The PDK used here is ASAP7 with modified .lib files: the timing, capacitance and power values were changed, while the .lef, .gds and wire RC files are unchanged. All results below are for the modified .lib, and differ from what the original PDK gives.

$ cat src/rtl/uart_tx_arbiter.sv
// uart_tx_arbiter: shares the uart transmit FIFO port between two FWFT byte
// requesters. A grant is locked for a whole frame (up to a byte flagged
// last). Grants alternate round-robin. A frame whose requester stalls
// mid-frame is released after pTimeoutCycles empty cycles.
module uart_tx_arbiter #(
    parameter int pTimeoutCycles = 12000
) (
    input  logic       iClk,
    input  logic       iRst_n,
    input  logic       iReq0Empty,
    input  logic [7:0] iReq0Data,
    input  logic       iReq0Last,
    output logic       oReq0RdEn,
    input  logic       iReq1Empty,
    input  logic [7:0] iReq1Data,
    input  logic       iReq1Last,
    output logic       oReq1RdEn,
    output logic       oTxRdEmpty,
    output logic [7:0] oTxData,
    input  logic       iTxRdEn,
    output logic [1:0] oGrant,
    output logic       oBusy,
    output logic       oTimeoutErr
);

    localparam int TW = $clog2(pTimeoutCycles + 1);
    localparam logic [TW-1:0] TMAX = TW'(pTimeoutCycles);
    localparam logic [TW-1:0] TLIM = TW'(pTimeoutCycles - 1);

    typedef enum logic {IDLE, LOCK} state_t;

    state_t        state, state_nxt;
    logic          gsel, gsel_nxt;
    logic          prio, prio_nxt;
    logic [TW-1:0] tcnt, tcnt_nxt;
    logic          terr, terr_nxt;

    logic          g_empty;
    logic          g_last;
    logic [7:0]    g_data;
    logic          pop;
    logic          locked;

    // Select the granted requester's FIFO head and qualify the uart pop.
    always_comb begin
        g_empty = gsel ? iReq1Empty : iReq0Empty;
        g_last  = gsel ? iReq1Last  : iReq0Last;
        g_data  = gsel ? iReq1Data  : iReq0Data;
        locked  = (state == LOCK);
        pop     = locked & iTxRdEn & ~g_empty;
    end

    // Combinational pass-through while locked; IDLE presents an empty FIFO.
    always_comb begin
        oTxRdEmpty  = locked ? g_empty : 1'b1;
        oTxData     = locked ? g_data  : 8'h00;
        oReq0RdEn   = pop & ~gsel;
        oReq1RdEn   = pop & gsel;
        oGrant      = locked ? (gsel ? 2'b10 : 2'b01) : 2'b00;
        oBusy       = locked;
        oTimeoutErr = terr;
    end

    // Next-state: grant choice in IDLE, frame end and stall timeout in LOCK.
    always_comb begin
        state_nxt = state;
        gsel_nxt  = gsel;
        prio_nxt  = prio;
        tcnt_nxt  = tcnt;
        terr_nxt  = 1'b0;
        case (state)
            IDLE: begin
                if (!iReq0Empty || !iReq1Empty) begin
                    state_nxt = LOCK;
                    tcnt_nxt  = '0;
                    // Favour the pointer's requester, fall back to the other.
                    gsel_nxt  = (prio ? !iReq1Empty : !iReq0Empty) ? prio : ~prio;
                end
            end
            LOCK: begin
                if (pop) begin
                    // A pop always beats a timeout landing in the same cycle.
                    tcnt_nxt = '0;
                    if (g_last) begin
                        state_nxt = IDLE;
                        prio_nxt  = ~gsel;
                    end
                end else if (g_empty) begin
                    if (tcnt >= TLIM) begin
                        // Drop the lock; remaining bytes form a new frame later.
                        state_nxt = IDLE;
                        prio_nxt  = ~gsel;
                        terr_nxt  = 1'b1;
                        tcnt_nxt  = TMAX;
                    end else begin
                        tcnt_nxt = tcnt + TW'(1);
                    end
                end
            end
            default: state_nxt = IDLE;
        endcase
    end

    // State registers; reset abandons any frame in progress.
    always_ff @(posedge iClk or negedge iRst_n) begin
        if (!iRst_n) begin
            state <= IDLE;
            gsel  <= 1'b0;
            prio  <= 1'b0;
            tcnt  <= '0;
            terr  <= 1'b0;
        end else begin
            state <= state_nxt;
            gsel  <= gsel_nxt;
            prio  <= prio_nxt;
            tcnt  <= tcnt_nxt;
            terr  <= terr_nxt;
        end
    end

endmodule

$ cat config.mk
export PLATFORM = asap7
export DESIGN_NAME = uart_tx_arbiter
export DESIGN_NICKNAME = d
export VERILOG_FILES = /design/src/rtl/uart_tx_arbiter.sv
export SDC_FILE = /design/constraint.sdc
export NUM_CORES = 1
export LEC_CHECK = 0
export BUFFER_PORTS_ARGS = -buffer_cell BUFx4_ASAP7_75t_R
export CAP_MARGIN = 15
export CORE_MARGIN = 0.5
export CORE_UTILIZATION = 35
export CORNER = TC
export CTS_CLUSTER_DIAMETER = 40
export DETAILED_ROUTE_END_ITERATION = 6
export SLEW_MARGIN = 20
export SYNTH_ARGS = -nofsm -noshare
export SYNTH_HDL_FRONTEND = slang
export SYNTH_SLANG_ARGS = --single-unit
export TC_NLDM_LIB_FILES = /design/modified/asap7sc7p5t_AO_RVT_TT_nldm_211120.lib /design/modified/asap7sc7p5t_INVBUF_RVT_TT_nldm_220122.lib /design/modified/asap7sc7p5t_OA_RVT_TT_nldm_211120.lib /design/modified/asap7sc7p5t_SIMPLE_RVT_TT_nldm_211120.lib /design/modified/asap7sc7p5t_SEQ_RVT_TT_nldm_220123.lib
$ cat constraint.sdc
# times in ps, capacitances in fF
create_clock -name iClk -period 480 [get_ports iClk]
set_clock_uncertainty 15 [all_clocks]
set_input_delay 96 -clock iClk [delete_from_list [all_inputs] [get_ports iClk]]
set_output_delay 96 -clock iClk [all_outputs]
set_load 1 [all_outputs]
$ cat asap7_excerpts/config.mk
# Excerpt of asap7/config.mk
# A value set with ?= is a default, which the design's own settings replace.
export DONT_USE_CELLS          = *x1p*_ASAP7* *xp*_ASAP7*
export DONT_USE_CELLS          += SDF* ICG*
export IO_PLACER_H             ?= M4
export IO_PLACER_V             ?= M5
export MIN_ROUTING_LAYER       ?= M2
export MIN_CLK_ROUTING_LAYER   ?= M4
export MAX_ROUTING_LAYER       ?= M7
$ cat asap7_excerpts/tech.lef
# Excerpt of asap7/lef/asap7_tech_1x_201209.lef
LAYER M1
  TYPE ROUTING ;
  DIRECTION VERTICAL ;
  PITCH 0.036 ;
  WIDTH 0.018 ;
END M1
LAYER M2
  TYPE ROUTING ;
  DIRECTION HORIZONTAL ;
  WIDTH 0.018 ;
  PITCH 0.045 0.036 ;
END M2
LAYER M3
  TYPE ROUTING ;
  DIRECTION VERTICAL ;
  PITCH 0.036 ;
  WIDTH 0.018 ;
END M3
LAYER M4
  TYPE ROUTING ;
  DIRECTION HORIZONTAL ;
  PITCH 0.048 ;
  WIDTH 0.024 ;
END M4
LAYER M5
  TYPE ROUTING ;
  DIRECTION VERTICAL ;
  PITCH 0.048 ;
  WIDTH 0.024 ;
END M5
LAYER M6
  TYPE ROUTING ;
  DIRECTION HORIZONTAL ;
  PITCH 0.064 ;
  WIDTH 0.032 ;
END M6
LAYER M7
  TYPE ROUTING ;
  DIRECTION VERTICAL ;
  PITCH 0.064 ;
  WIDTH 0.032 ;
  TYPE ROUTING ;
  DIRECTION VERTICAL ;
END M7
# Excerpt of asap7/lef/asap7sc7p5t_28_R_1x_220121a.lef
SITE asap7sc7p5t
  CLASS CORE ;
  SIZE 0.054 BY 0.270 ;
END asap7sc7p5t
$ cat asap7_excerpts/setRC.tcl
# Excerpt of asap7/setRC.tcl
# kohm/um and fF/um, for estimates until the routed wires are extracted.
set_layer_rc -layer M2 -resistance 4.62311E-02 -capacitance 1.84542E-01
set_layer_rc -layer M3 -resistance 3.63251E-02 -capacitance 1.53955E-01
set_layer_rc -layer M4 -resistance 2.03083E-02 -capacitance 1.89434E-01
set_layer_rc -layer M5 -resistance 1.93005E-02 -capacitance 1.71593E-01
set_layer_rc -layer M6 -resistance 1.18619E-02 -capacitance 1.76146E-01
set_layer_rc -layer M7 -resistance 1.25311E-02 -capacitance 1.47030E-01
set_wire_rc -signal -resistance 3.23151E-02 -capacitance 1.73323E-01
set_wire_rc -clock -resistance 5.13971E-02 -capacitance 1.44549E-01
$ cat asap7_excerpts/modified/cells.lib
/* Modified .lib (not the original ASAP7 values) */
/* An excerpt, not the whole library; the values are the modified ones that the flow read. Cells:
   for some kinds of gate, the type with the most instances after synthesis. Some cells of the worst
   setup path after synthesis are included. Delay tables are given for some arcs of that path, cut
   to the rows and columns near its slews and loads. Where several tables fit an arc's edges, the
   slowest sets its delay; tables that set no delay on this path are left out. The other tables are
   samples, cut to their first index points. All files have the units and conditions of the first.
   Other cells, attributes and tables are omitted. */
/* /design/modified/asap7sc7p5t_AO_RVT_TT_nldm_211120.lib (modified) */
library (asap7sc7p5t_AO_RVT_TT_nldm_211120) {
  delay_model : table_lookup;
  capacitive_load_unit (1,ff);
  leakage_power_unit : "1pW";
  time_unit : "1ps";
  voltage_unit : "1V";
  nom_voltage : 0.7;
  lu_table_template (delay_template_7x7_x1) {
    variable_1 : input_net_transition;
    variable_2 : total_output_net_capacitance;
  }
  power_lut_template (power_template_7x7_x1) {
    variable_1 : input_transition_time;
    variable_2 : total_output_net_capacitance;
  }
  cell (AO21x1_ASAP7_75t_R) {
    area : 0.08748;
    leakage_power () {
      value : 196.559;
    }
    pin (Y) {
      direction : output;
      function : "(A1 * A2) + (B)";
      internal_power () {
        related_pin : "B";
        when : "(!A1 * !A2)";
        rise_power (power_template_7x7_x1) {
          index_1 ("5, 10");
          index_2 ("0.72, 1.44, 2.88");
          values ( \
            "0.0980398, 0.101972, 0.105192", \
            "0.0940046, 0.0977149, 0.101053" \
          );
        }
      }
    }
    pin (A1) {
      direction : input;
      capacitance : 0.700592;
    }
    pin (A2) {
      direction : input;
      capacitance : 0.718225;
    }
    pin (B) {
      direction : input;
      capacitance : 0.719129;
    }
  }
  cell (AO21x2_ASAP7_75t_R) {
    area : 0.10206;
    pin (Y) {
      direction : output;
      function : "(A1 * A2) + (B)";
      timing () {
        related_pin : "B";
        timing_sense : positive_unate;
        timing_type : combinational;
        when : "(!A1 * A2)";
        cell_rise (delay_template_7x7_x1) {
          index_1 ("20, 40, 80");
          index_2 ("1.44, 2.88");
          values ( \
            "29.3836, 34.0242", \
            "36.5964, 41.1973", \
            "46.2982, 51.2413" \
          );
        }
      }
    }
    pin (A1) {
      direction : input;
      capacitance : 0.700987;
    }
    pin (A2) {
      direction : input;
      capacitance : 0.720468;
    }
    pin (B) {
      direction : input;
      capacitance : 0.721282;
    }
  }
  cell (AOI21x1_ASAP7_75t_R) {
    area : 0.11664;
    pin (Y) {
      direction : output;
      function : "(!A1 * !B) + (!A2 * !B)";
      timing () {
        related_pin : "A2";
        timing_sense : negative_unate;
        timing_type : combinational;
        cell_rise (delay_template_7x7_x1) {
          index_1 ("10, 20, 40");
          index_2 ("0.36, 0.72");
          values ( \
            "14.4911, 16.5071", \
            "17.7061, 20.0451", \
            "22.2575, 25.1005" \
          );
        }
      }
    }
    pin (A1) {
      direction : input;
      capacitance : 1.40178;
    }
    pin (A2) {
      direction : input;
      capacitance : 1.21374;
    }
    pin (B) {
      direction : input;
      capacitance : 1.42931;
    }
  }
}
/* /design/modified/asap7sc7p5t_INVBUF_RVT_TT_nldm_220122.lib (modified) */
library (asap7sc7p5t_INVBUF_RVT_TT_nldm_211120) {
  lu_table_template (delay_template_7x7_x1) {
    variable_1 : input_net_transition;
    variable_2 : total_output_net_capacitance;
  }
  cell (BUFx3_ASAP7_75t_R) {
    area : 0.08748;
    leakage_power () {
      value : 452.246;
    }
    pin (Y) {
      direction : output;
      function : "A";
      timing () {
        related_pin : "A";
        timing_sense : positive_unate;
        timing_type : combinational;
        cell_fall (delay_template_7x7_x1) {
          index_1 ("10, 20");
          index_2 ("2.88, 5.76");
          values ( \
            "26.1193, 30.891", \
            "30.7802, 35.5255" \
          );
        }
      }
    }
    pin (A) {
      direction : input;
      capacitance : 0.755508;
    }
  }
  cell (INVx1_ASAP7_75t_R) {
    area : 0.04374;
    leakage_power () {
      value : 53.7167;
    }
    pin (Y) {
      direction : output;
      function : "!A";
      timing () {
        related_pin : "A";
        timing_sense : negative_unate;
        timing_type : combinational;
        cell_rise (delay_template_7x7_x1) {
          index_1 ("5, 10");
          index_2 ("0.72, 1.44, 2.88");
          values ( \
            "9.60094, 13.6793, 21.6499", \
            "12.0921, 16.1461, 24.0649" \
          );
        }
      }
    }
    pin (A) {
      direction : input;
      capacitance : 0.632327;
    }
  }
}
/* /design/modified/asap7sc7p5t_OA_RVT_TT_nldm_211120.lib (modified) */
library (asap7sc7p5t_OA_RVT_TT_nldm_211120) {
  lu_table_template (delay_template_7x7_x1) {
    variable_1 : input_net_transition;
    variable_2 : total_output_net_capacitance;
  }
  cell (OAI21x1_ASAP7_75t_R) {
    area : 0.11664;
    leakage_power () {
      value : 180.71;
    }
    pin (Y) {
      direction : output;
      function : "(!A1 * !A2) + (!B)";
      timing () {
        related_pin : "A1";
        timing_sense : negative_unate;
        timing_type : combinational;
        cell_rise (delay_template_7x7_x1) {
          index_1 ("5, 10, 20");
          index_2 ("0.72, 1.44");
          values ( \
            "8.47191, 10.8087", \
            "9.71585, 12.0761", \
            "12.2961, 14.7789" \
          );
        }
      }
    }
    pin (A1) {
      direction : input;
      capacitance : 1.0679;
    }
    pin (A2) {
      direction : input;
      capacitance : 0.914397;
    }
    pin (B) {
      direction : input;
      capacitance : 1.20066;
    }
  }
}
/* /design/modified/asap7sc7p5t_SIMPLE_RVT_TT_nldm_211120.lib (modified) */
library (asap7sc7p5t_SIMPLE_RVT_TT_nldm_211120) {
  lu_table_template (delay_template_7x7_x1) {
    variable_1 : input_net_transition;
    variable_2 : total_output_net_capacitance;
  }
  power_lut_template (power_template_7x7_x1) {
    variable_1 : input_transition_time;
    variable_2 : total_output_net_capacitance;
  }
  cell (AND2x2_ASAP7_75t_R) {
    area : 0.08748;
    leakage_power () {
      value : 229.173;
    }
    pin (Y) {
      direction : output;
      function : "(A * B)";
      timing () {
        related_pin : "A";
        timing_sense : positive_unate;
        timing_type : combinational;
        cell_rise (delay_template_7x7_x1) {
          index_1 ("5, 10, 20");
          index_2 ("1.44, 2.88");
          values ( \
            "16.2859, 19.289", \
            "17.3011, 20.2952", \
            "19.2359, 22.2248" \
          );
        }
      }
      internal_power () {
        related_pin : "B";
        rise_power (power_template_7x7_x1) {
          index_1 ("5, 10, 20");
          index_2 ("1.44, 2.88");
          values ( \
            "0.199611, 0.208647", \
            "0.195755, 0.204693", \
            "0.18881, 0.193997" \
          );
        }
      }
    }
    pin (A) {
      direction : input;
      capacitance : 0.507492;
    }
    pin (B) {
      direction : input;
      capacitance : 0.552638;
    }
  }
  cell (NAND2x1_ASAP7_75t_R) {
    area : 0.08748;
    leakage_power () {
      value : 138.678;
    }
    pin (Y) {
      direction : output;
      function : "(!A) + (!B)";
      timing () {
        related_pin : "A";
        timing_sense : negative_unate;
        timing_type : combinational;
        cell_rise (delay_template_7x7_x1) {
          index_1 ("5, 10, 20");
          index_2 ("0.72, 1.44");
          values ( \
            "8.82053, 11.3401", \
            "10.2786, 12.8809", \
            "13.3881, 15.9413" \
          );
        }
      }
    }
    pin (A) {
      direction : input;
      capacitance : 1.22783;
    }
    pin (B) {
      direction : input;
      capacitance : 1.22801;
    }
  }
  cell (NOR2x1_ASAP7_75t_R) {
    area : 0.08748;
    leakage_power () {
      value : 146.892;
    }
    pin (Y) {
      direction : output;
      function : "(!A * !B)";
      timing () {
        related_pin : "A";
        timing_sense : negative_unate;
        timing_type : combinational;
        cell_rise (delay_template_7x7_x1) {
          index_1 ("5, 10");
          index_2 ("0.72, 1.44");
          values ( \
            "7.97669, 10.388", \
            "9.26898, 11.6994" \
          );
        }
      }
    }
    pin (A) {
      direction : input;
      capacitance : 0.991346;
    }
    pin (B) {
      direction : input;
      capacitance : 1.00701;
    }
  }
  cell (OR3x1_ASAP7_75t_R) {
    area : 0.08748;
    pin (Y) {
      direction : output;
      function : "(A) + (B) + (C)";
      timing () {
        related_pin : "C";
        timing_sense : positive_unate;
        timing_type : combinational;
        cell_fall (delay_template_7x7_x1) {
          index_1 ("10, 20");
          index_2 ("1.44, 2.88, 5.76");
          values ( \
            "35.2845, 41.7107, 52.7942", \
            "37.5346, 43.9343, 55.054" \
          );
        }
      }
    }
    pin (A) {
      direction : input;
      capacitance : 0.561934;
    }
    pin (B) {
      direction : input;
      capacitance : 0.525409;
    }
    pin (C) {
      direction : input;
      capacitance : 0.525681;
    }
  }
  cell (OR4x1_ASAP7_75t_R) {
    area : 0.10206;
    leakage_power () {
      value : 115.475;
    }
    pin (Y) {
      direction : output;
      function : "(A) + (B) + (C) + (D)";
    }
    pin (A) {
      direction : input;
      capacitance : 0.566366;
    }
    pin (B) {
      direction : input;
      capacitance : 0.524262;
    }
    pin (C) {
      direction : input;
      capacitance : 0.520388;
    }
    pin (D) {
      direction : input;
      capacitance : 0.53887;
    }
  }
  cell (OR5x1_ASAP7_75t_R) {
    area : 0.11664;
    pin (Y) {
      direction : output;
      function : "(A) + (B) + (C) + (D) + (E)";
      timing () {
        related_pin : "A";
        timing_sense : positive_unate;
        timing_type : combinational;
        cell_fall (delay_template_7x7_x1) {
          index_1 ("20, 40, 80, 160");
          index_2 ("0.72, 1.44, 2.88");
          values ( \
            "42.8395, 47.7462, 55.5867", \
            "48.6697, 53.3927, 61.2074", \
            "58.4039, 63.4178, 71.3982", \
            "72.7902, 77.8063, 85.809" \
          );
        }
      }
      timing () {
        related_pin : "E";
        timing_sense : positive_unate;
        timing_type : combinational;
        cell_fall (delay_template_7x7_x1) {
          index_1 ("20, 40");
          index_2 ("0.72, 1.44, 2.88");
          values ( \
            "52.288, 57.1762, 65.0385", \
            "55.777, 60.68, 68.5312" \
          );
        }
      }
    }
    pin (A) {
      direction : input;
      capacitance : 0.490828;
    }
    pin (B) {
      direction : input;
      capacitance : 0.446184;
    }
    pin (C) {
      direction : input;
      capacitance : 0.444606;
    }
    pin (D) {
      direction : input;
      capacitance : 0.445204;
    }
    pin (E) {
      direction : input;
      capacitance : 0.480647;
    }
  }
  cell (TIEHIx1_ASAP7_75t_R) {
    area : 0.04374;
    leakage_power () {
      value : 1.40293;
    }
    pin (H) {
      direction : output;
      function : "1";
    }
  }
  cell (XNOR2x2_ASAP7_75t_R) {
    area : 0.16038;
    leakage_power () {
      value : 328.786;
    }
    pin (Y) {
      direction : output;
      function : "(A * B) + (!A * !B)";
      timing () {
        related_pin : "A";
        timing_sense : positive_unate;
        timing_type : combinational;
        when : "B";
        cell_rise (delay_template_7x7_x1) {
          index_1 ("5, 10, 20");
          index_2 ("1.44, 2.88");
          values ( \
            "19.2159, 22.4589", \
            "20.2291, 23.4716", \
            "22.2018, 25.4336" \
          );
        }
      }
    }
    pin (A) {
      direction : input;
      capacitance : 1.20609;
    }
    pin (B) {
      direction : input;
      capacitance : 1.16603;
    }
  }
}
/* /design/modified/asap7sc7p5t_SEQ_RVT_TT_nldm_220123.lib (modified) */
library (asap7sc7p5t_SEQ_RVT_TT_nldm_220123) {
  lu_table_template (delay_template_7x7) {
    variable_1 : input_net_transition;
    variable_2 : total_output_net_capacitance;
  }
  power_lut_template (passive_power_template_7x1) {
    variable_1 : input_transition_time;
  }
  cell (DFFASRHQNx1_ASAP7_75t_R) {
    area : 0.37908;
    leakage_power () {
      value : 487.658;
    }
    pin (QN) {
      direction : output;
      function : "IQN";
      timing () {
        related_pin : "CLK";
        timing_sense : non_unate;
        timing_type : rising_edge;
        cell_fall (delay_template_7x7) {
          index_1 ("5, 10");
          index_2 ("1.44, 2.88, 5.76, 11.52");
          values ( \
            "86.0368, 99.4798, 119.355, 151.345", \
            "88.5897, 102.039, 121.914, 153.911" \
          );
        }
      }
    }
    pin (CLK) {
      direction : input;
      capacitance : 0.430496;
      internal_power () {
        when : "(!D * !RESETN * !SETN * !QN)";
        rise_power (passive_power_template_7x1) {
          index_1 ("5, 10, 20");
          values ( \
            "0.355129, 0.351264, 0.344773" \
          );
        }
      }
    }
    pin (D) {
      direction : input;
      capacitance : 0.522361;
    }
    pin (RESETN) {
      direction : input;
      capacitance : 0.688005;
    }
    pin (SETN) {
      direction : input;
      capacitance : 1.00389;
    }
    ff (IQN,IQNN) {
      clear : "!SETN";
      clocked_on : "CLK";
      next_state : "!D";
      preset : "!RESETN";
    }
  }
}
Results with the modified .lib:
# == After elaboration in Yosys (flattened, before gate mapping) ==
# Cells that the tools add are included.
# W data, S select, Z words.
# totals
register_bits,18
word_cells,54
output_inout_bits,15
input_bits,23
# op_classes
eq_ne,3
n_lt_le_gt_ge,1
n_bitwise,8
add_sub_neg,1
n_reduce_logical,8
mux,28
# ops
cell,n
$mux W14,4
$pmux W14 S2,1
$mux W1,18
$mux W8,2
$add A14 B1 Y14 const B,1
$ge A14 B14 Y1 const B,1
$and A1 B1 Y1,4
$mux W2,2
$ne A2 B2 Y1 const B,2
$not A1 Y1,4
$reduce_and A2 Y1,2
$reduce_and A4 Y1,1
$reduce_bool A2 Y1,2
$ne A3 B1 Y1 const B,1
$logic_not A1 Y1,2
$pmux W1 S2,1
$logic_or A1 B1 Y1,1

# == Logic depth before layout (Yosys ltp) ==
# logic_depth
ltp_word,5
ltp_mapped,7
ltp_nobuf,5

# == Worst setup path before layout ==
# Ideal clock, no wire load.
# synth_timing
path_type,reg2reg
start,register tcnt[0]
end,register tcnt[10]
period_less_slack_ps,395.0
arrival_ps,348.9
path_stages_with_launch,7
path_slack_ps,85.0
n_path_buf,1
setup_time_ps,31.2
path_cell_list,DFFASRHQNx1 > OR5x1 > BUFx3 > OR3x1 > OR5x1 > AOI21x1 > AO21x2
# synth_via
elab_chain_cells,5
# synth_lines
element,line_no,source
start: declaration,35,"logic [TW-1:0] tcnt, tcnt_nxt;"
start signal: assignment,116,tcnt <= tcnt_nxt;
$add A14 B1 Y14 / $ge A14 B14 Y1 (equally long branches),"96, 89",
$mux W14 *,89,if (tcnt >= TLIM) begin
$mux W14 *,88,end else if (g_empty) begin
$mux W14 *,81,if (pop) begin
$pmux W14 S2 *,71,case (state)
# Mark *: on every way between the ends. The rest lies on a longest branch, timed or not. The select of a mux whose other input is x is not followed.
# A chain may end at the register's enable or synchronous reset.

# == Worst setup path after layout ==
# layout_timing
start,register gsel
end,output port oTxData[7]
# layout_via
elab_chain_cells,2
# layout_lines
element,line_no,source
start: declaration,33,"logic gsel, gsel_nxt;"
start signal: assignment,114,gsel <= gsel_nxt;
$mux W8,48,g_data = gsel ? iReq1Data : iReq0Data;
$mux W8,56,oTxData = locked ? g_data : 8'h00;
end: declaration,19,"output logic [7:0] oTxData,"
# No other way between the ends.

# == The excerpt's cells in the synthesized netlist ==
# synth_cell_usage
cell_type,n,area_um2
AND2x2,25,2.187
DFFASRHQNx1,18,6.823
AO21x1,16,1.400
INVx1,13,0.569
OR4x1,10,1.021
NAND2x1,8,0.700
OR3x1,7,0.612
OAI21x1,6,0.700
NOR2x1,6,0.525
BUFx3,5,0.437
OR5x1,4,0.467
AOI21x1,3,0.350
XNOR2x2,1,0.160
AO21x2,1,0.102
TIEHIx1,1,0.044
types not in the excerpt (13),30,3.310
total,154,19.406

# == Slew, load and delay along the worst setup path after synthesis ==
# Ideal clock, no wire load.
# synth_path_start
path_type,reg2reg
launch_clock_arrival_ps,0.0
# synth_arcs
cell_type,pins,edge_in_out,input_transition_ps,load_fF,cell_delay_ps
DFFASRHQNx1,CLK to QN,rise to fall,0.0,4.41,107.5
OR5x1,A to Y,fall to fall,70.8,0.76,56.4
BUFx3,A to Y,fall to fall,18.6,4.73,33.2
OR3x1,C to Y,fall to fall,19.5,3.18,45.0
OR5x1,E to Y,fall to fall,31.5,1.21,57.6
AOI21x1,A2 to Y,fall to rise,22.1,0.71,20.5
AO21x2,B to Y,rise to rise,26.2,0.52,28.7
# synth_capture
arrival_ps,348.9
required_ps,433.8
path_slack_ps,85.0

Results with the modified .lib:
==> impl_metrics.ini <==
[global_route]
grt_max_degree = 19
grt_pass1_wl_um = 656
grt_pass1_vias = 1559
overflow = 0
top_usage_layer = M2
gr-usage-m3_pct = 14.39
grt.m2_usage_pct = 16.41
use_m4_pct = 2.586
grt_use_total_pct = 7.273

[critical_path]
rr_endpoint = tcnt[10]
worstPathRequired_ps = 369
crit_fanout = 12
critPathLaunchType = flop
worstPathArrival_ps = 332
reg2reg_from = tcnt[0]
ff2ff_path_depth = 5
path_class = flop to primary output
rrSetupSlack_ps = 67
end_kind = primary output

[clocking]
ctsHoldBuffers = 0
worstSkewPairLatency_ps = 59
cts_buffers = 3
clk_pin_slew_ps = 39
cts_root_buffer = BUFx2
clock-sinks = 18
cts_tree = built
post-cts-setup-buffers = 0
cts_resized = 0
htreeDepth = 1
clockBufferDepth = 2

[final_layout]
final_cell_mix = BUFx4, AND2x2, DFFASRHQNx1, TIEHIx1, AO21x1
regArea_um2 = 6.823
multi_input_area_um2 = 11.24
syn2layout_area_growth_pct = 29.68
nets = 229
layout_commonest_cell = BUFx4
layout-drive-gt1-share_pct = 37.25
fin_cells = 258
antenna_cells = 0
fill_cells = 294

[synth]
yosysSeqAreaShare_pct = 35.16
ys_ff_latch = 18
synth_area_um2 = 19.41
synthCells = 154
synth_cell_types = 28
synth_warnings = 1
syn_avg_cell_area_um2 = 0.1260

[power_and_ir_drop]
finalPower_uw = 234.7
p_leak_nw = 32.24
switchingPower_uw = 86.14
peakVddDrop_mv = 1.989
seqPwrFrac_pct = 27.3
p_int_uw = 148.5
power.density_nw_per_um2 = 9326
p_clk_share_pct = 9.4
p_comb_share_pct = 63.3
swShare_pct = 36.71

[floorplan]
core_um2 = 53.93
fp-row-count = 27
ios = 38
die_h_um = 8.446
dieWidth_um = 8.446
initial_core_util_pct = 35.98
die_area_um2 = 71.33

[status]
outcome = completed

[routing]
drtIter0Drc = 5
viasPerCell = 6.124
totalWireLength_um = 393
wire_per_inst_um = 1.523
dr.pass1.iters = 4
drc = 0
final_antenna_net_count = 0
num_vias = 1580

[sta]
post-route-period-util_pct = 92.21
fin_setup_tns_ps = 0
slew-limit-headroom_pct = 58.83
worst_pin_slew_ps = 131.8
rsz0062_at_grt = false
max_freq_ghz = 2.259
fin_crit_ps = 442.6
fin_ws_ps = 37.41
finalHoldViolations = 0
slew_viol_final = 0
finalSetupViolCount = 0

[hold_path]
hp-class = primary input to async pin

[placement]
hpwl_um = 301.8
dp_cells = 255
routabilityCongestion = 0.5810
io_buffers = 37
dpl_worst_slack_ps = 73.71

[flow_run]
cap_viol_max_count = 0
## state kept, by name, summed over array words and instances, names as in the netlist
| name | count |
|---|---|
| oTimeoutErr | 1 |
| prio | 1 |
| gsel | 1 |
| oBusy | 1 |
| tcnt | 14 |
## critical path, cell delays in order (launching register included)
cell         delay, ps
DFFASRHQNx1         99
INVx1               66
AO21x1              57
AND2x2              18
BUFx4               32
## final cells by class
class                           count  area share [%]
Tap cell                           54           6.257
Inverter                           13           2.260
Sequential cell                    18           27.11
Multi-Input combinational cell    113           44.67
Timing Repair Buffer               39           15.70
Tie cell                           18           3.129
Clock buffer                        3          0.8691
## through the flow
step / instance area (um^2) / util [%] / hold WS, ps
2_1_floorplan: 20.15 / - / 49.68
3_3_place_gp: 24.95 / 46.26 / 68.58
6_report: 25.17 / 46.66 / 9.502
3_5_place_dp: 24.95 / 46.26 / 67.25
5_1_grt: 25.17 / 46.66 / 7.704
4_1_cts: 25.17 / 46.66 / 9.894
## cell usage after synthesis (all sizes together)
master	count	area, um^2
AND2	25	2.187
DFFASRHQN	18	6.823
AO21	17	1.502
INV	13	0.5686
AND3	11	0.9623
OR4	10	1.021
BUF	9	0.7290
NAND2	8	0.6998
OR3	7	0.6124
NOR2	6	0.5249
OAI21	6	0.6998
OR5	4	0.4666
AOI21	3	0.3499
AO22	2	0.2624
NOR3	2	0.3208
OA21	2	0.2041
OR2	2	0.1750
AO211	1	0.2333
AO221	1	0.1458
AO32	1	0.1166
AOI211	1	0.1750
AOI22	1	0.1458
OA211	1	0.1166
TIEHI	1	0.04374
XNOR2	1	0.1604
XOR2	1	0.1604
## power by group through the flow
stage / Combinational, mW / Sequential [mW] / Clock [mW]
after floorplan: 0.104 / 0.0660 / 0
after global placement: 0.148 / 0.0652 / 0
after detailed placement: 0.149 / 0.0656 / 0
after CTS: 0.149 / 0.0639 / 0.0225
after global routing: 0.155 / 0.0647 / 0.0237
final: 0.149 / 0.0640 / 0.0221
## logic make-up after synthesis
| logic type | count (synthesis) | share of synthesized area, % |
|---|---|---|
| XOR/XNOR | 2 | 1.653 |
| AND/OR/NAND/NOR | 75 | 35.91 |
| flip-flops | 18 | 35.16 |
| other | 1 | 0.2254 |
| AO/OA/AOI/OAI | 36 | 20.36 |
| buffers and inverters | 22 | 6.687 |
## metal layers
metal  vias to the layer above  wire length (um)  share of wire, %
M1                         619                 -                 -
M2                         857               151                38
M3                          87               195                50
M4                          17                29               7.4
M5                           0                16               4.1
M6                           0                 0                 0
M7                           -                 0                 0
## how the worst max path moves through the flow
stage | start | to | slack, ps | cells after the start
3_5_place_dp | tcnt[0] | tcnt[10] | 74 | 5
2_1_floorplan | tcnt[0] | tcnt[10] | 85 | 6
5_1_grt | gsel | oTxData[3] | 22 | 4
3_3_place_gp | tcnt[0] | tcnt[10] | 81 | 5
4_1_cts | gsel | oTxData[3] | 35 | 4
6_report | gsel | oTxData[7] | 37 | 4
Power figures use the tool's default switching activity.
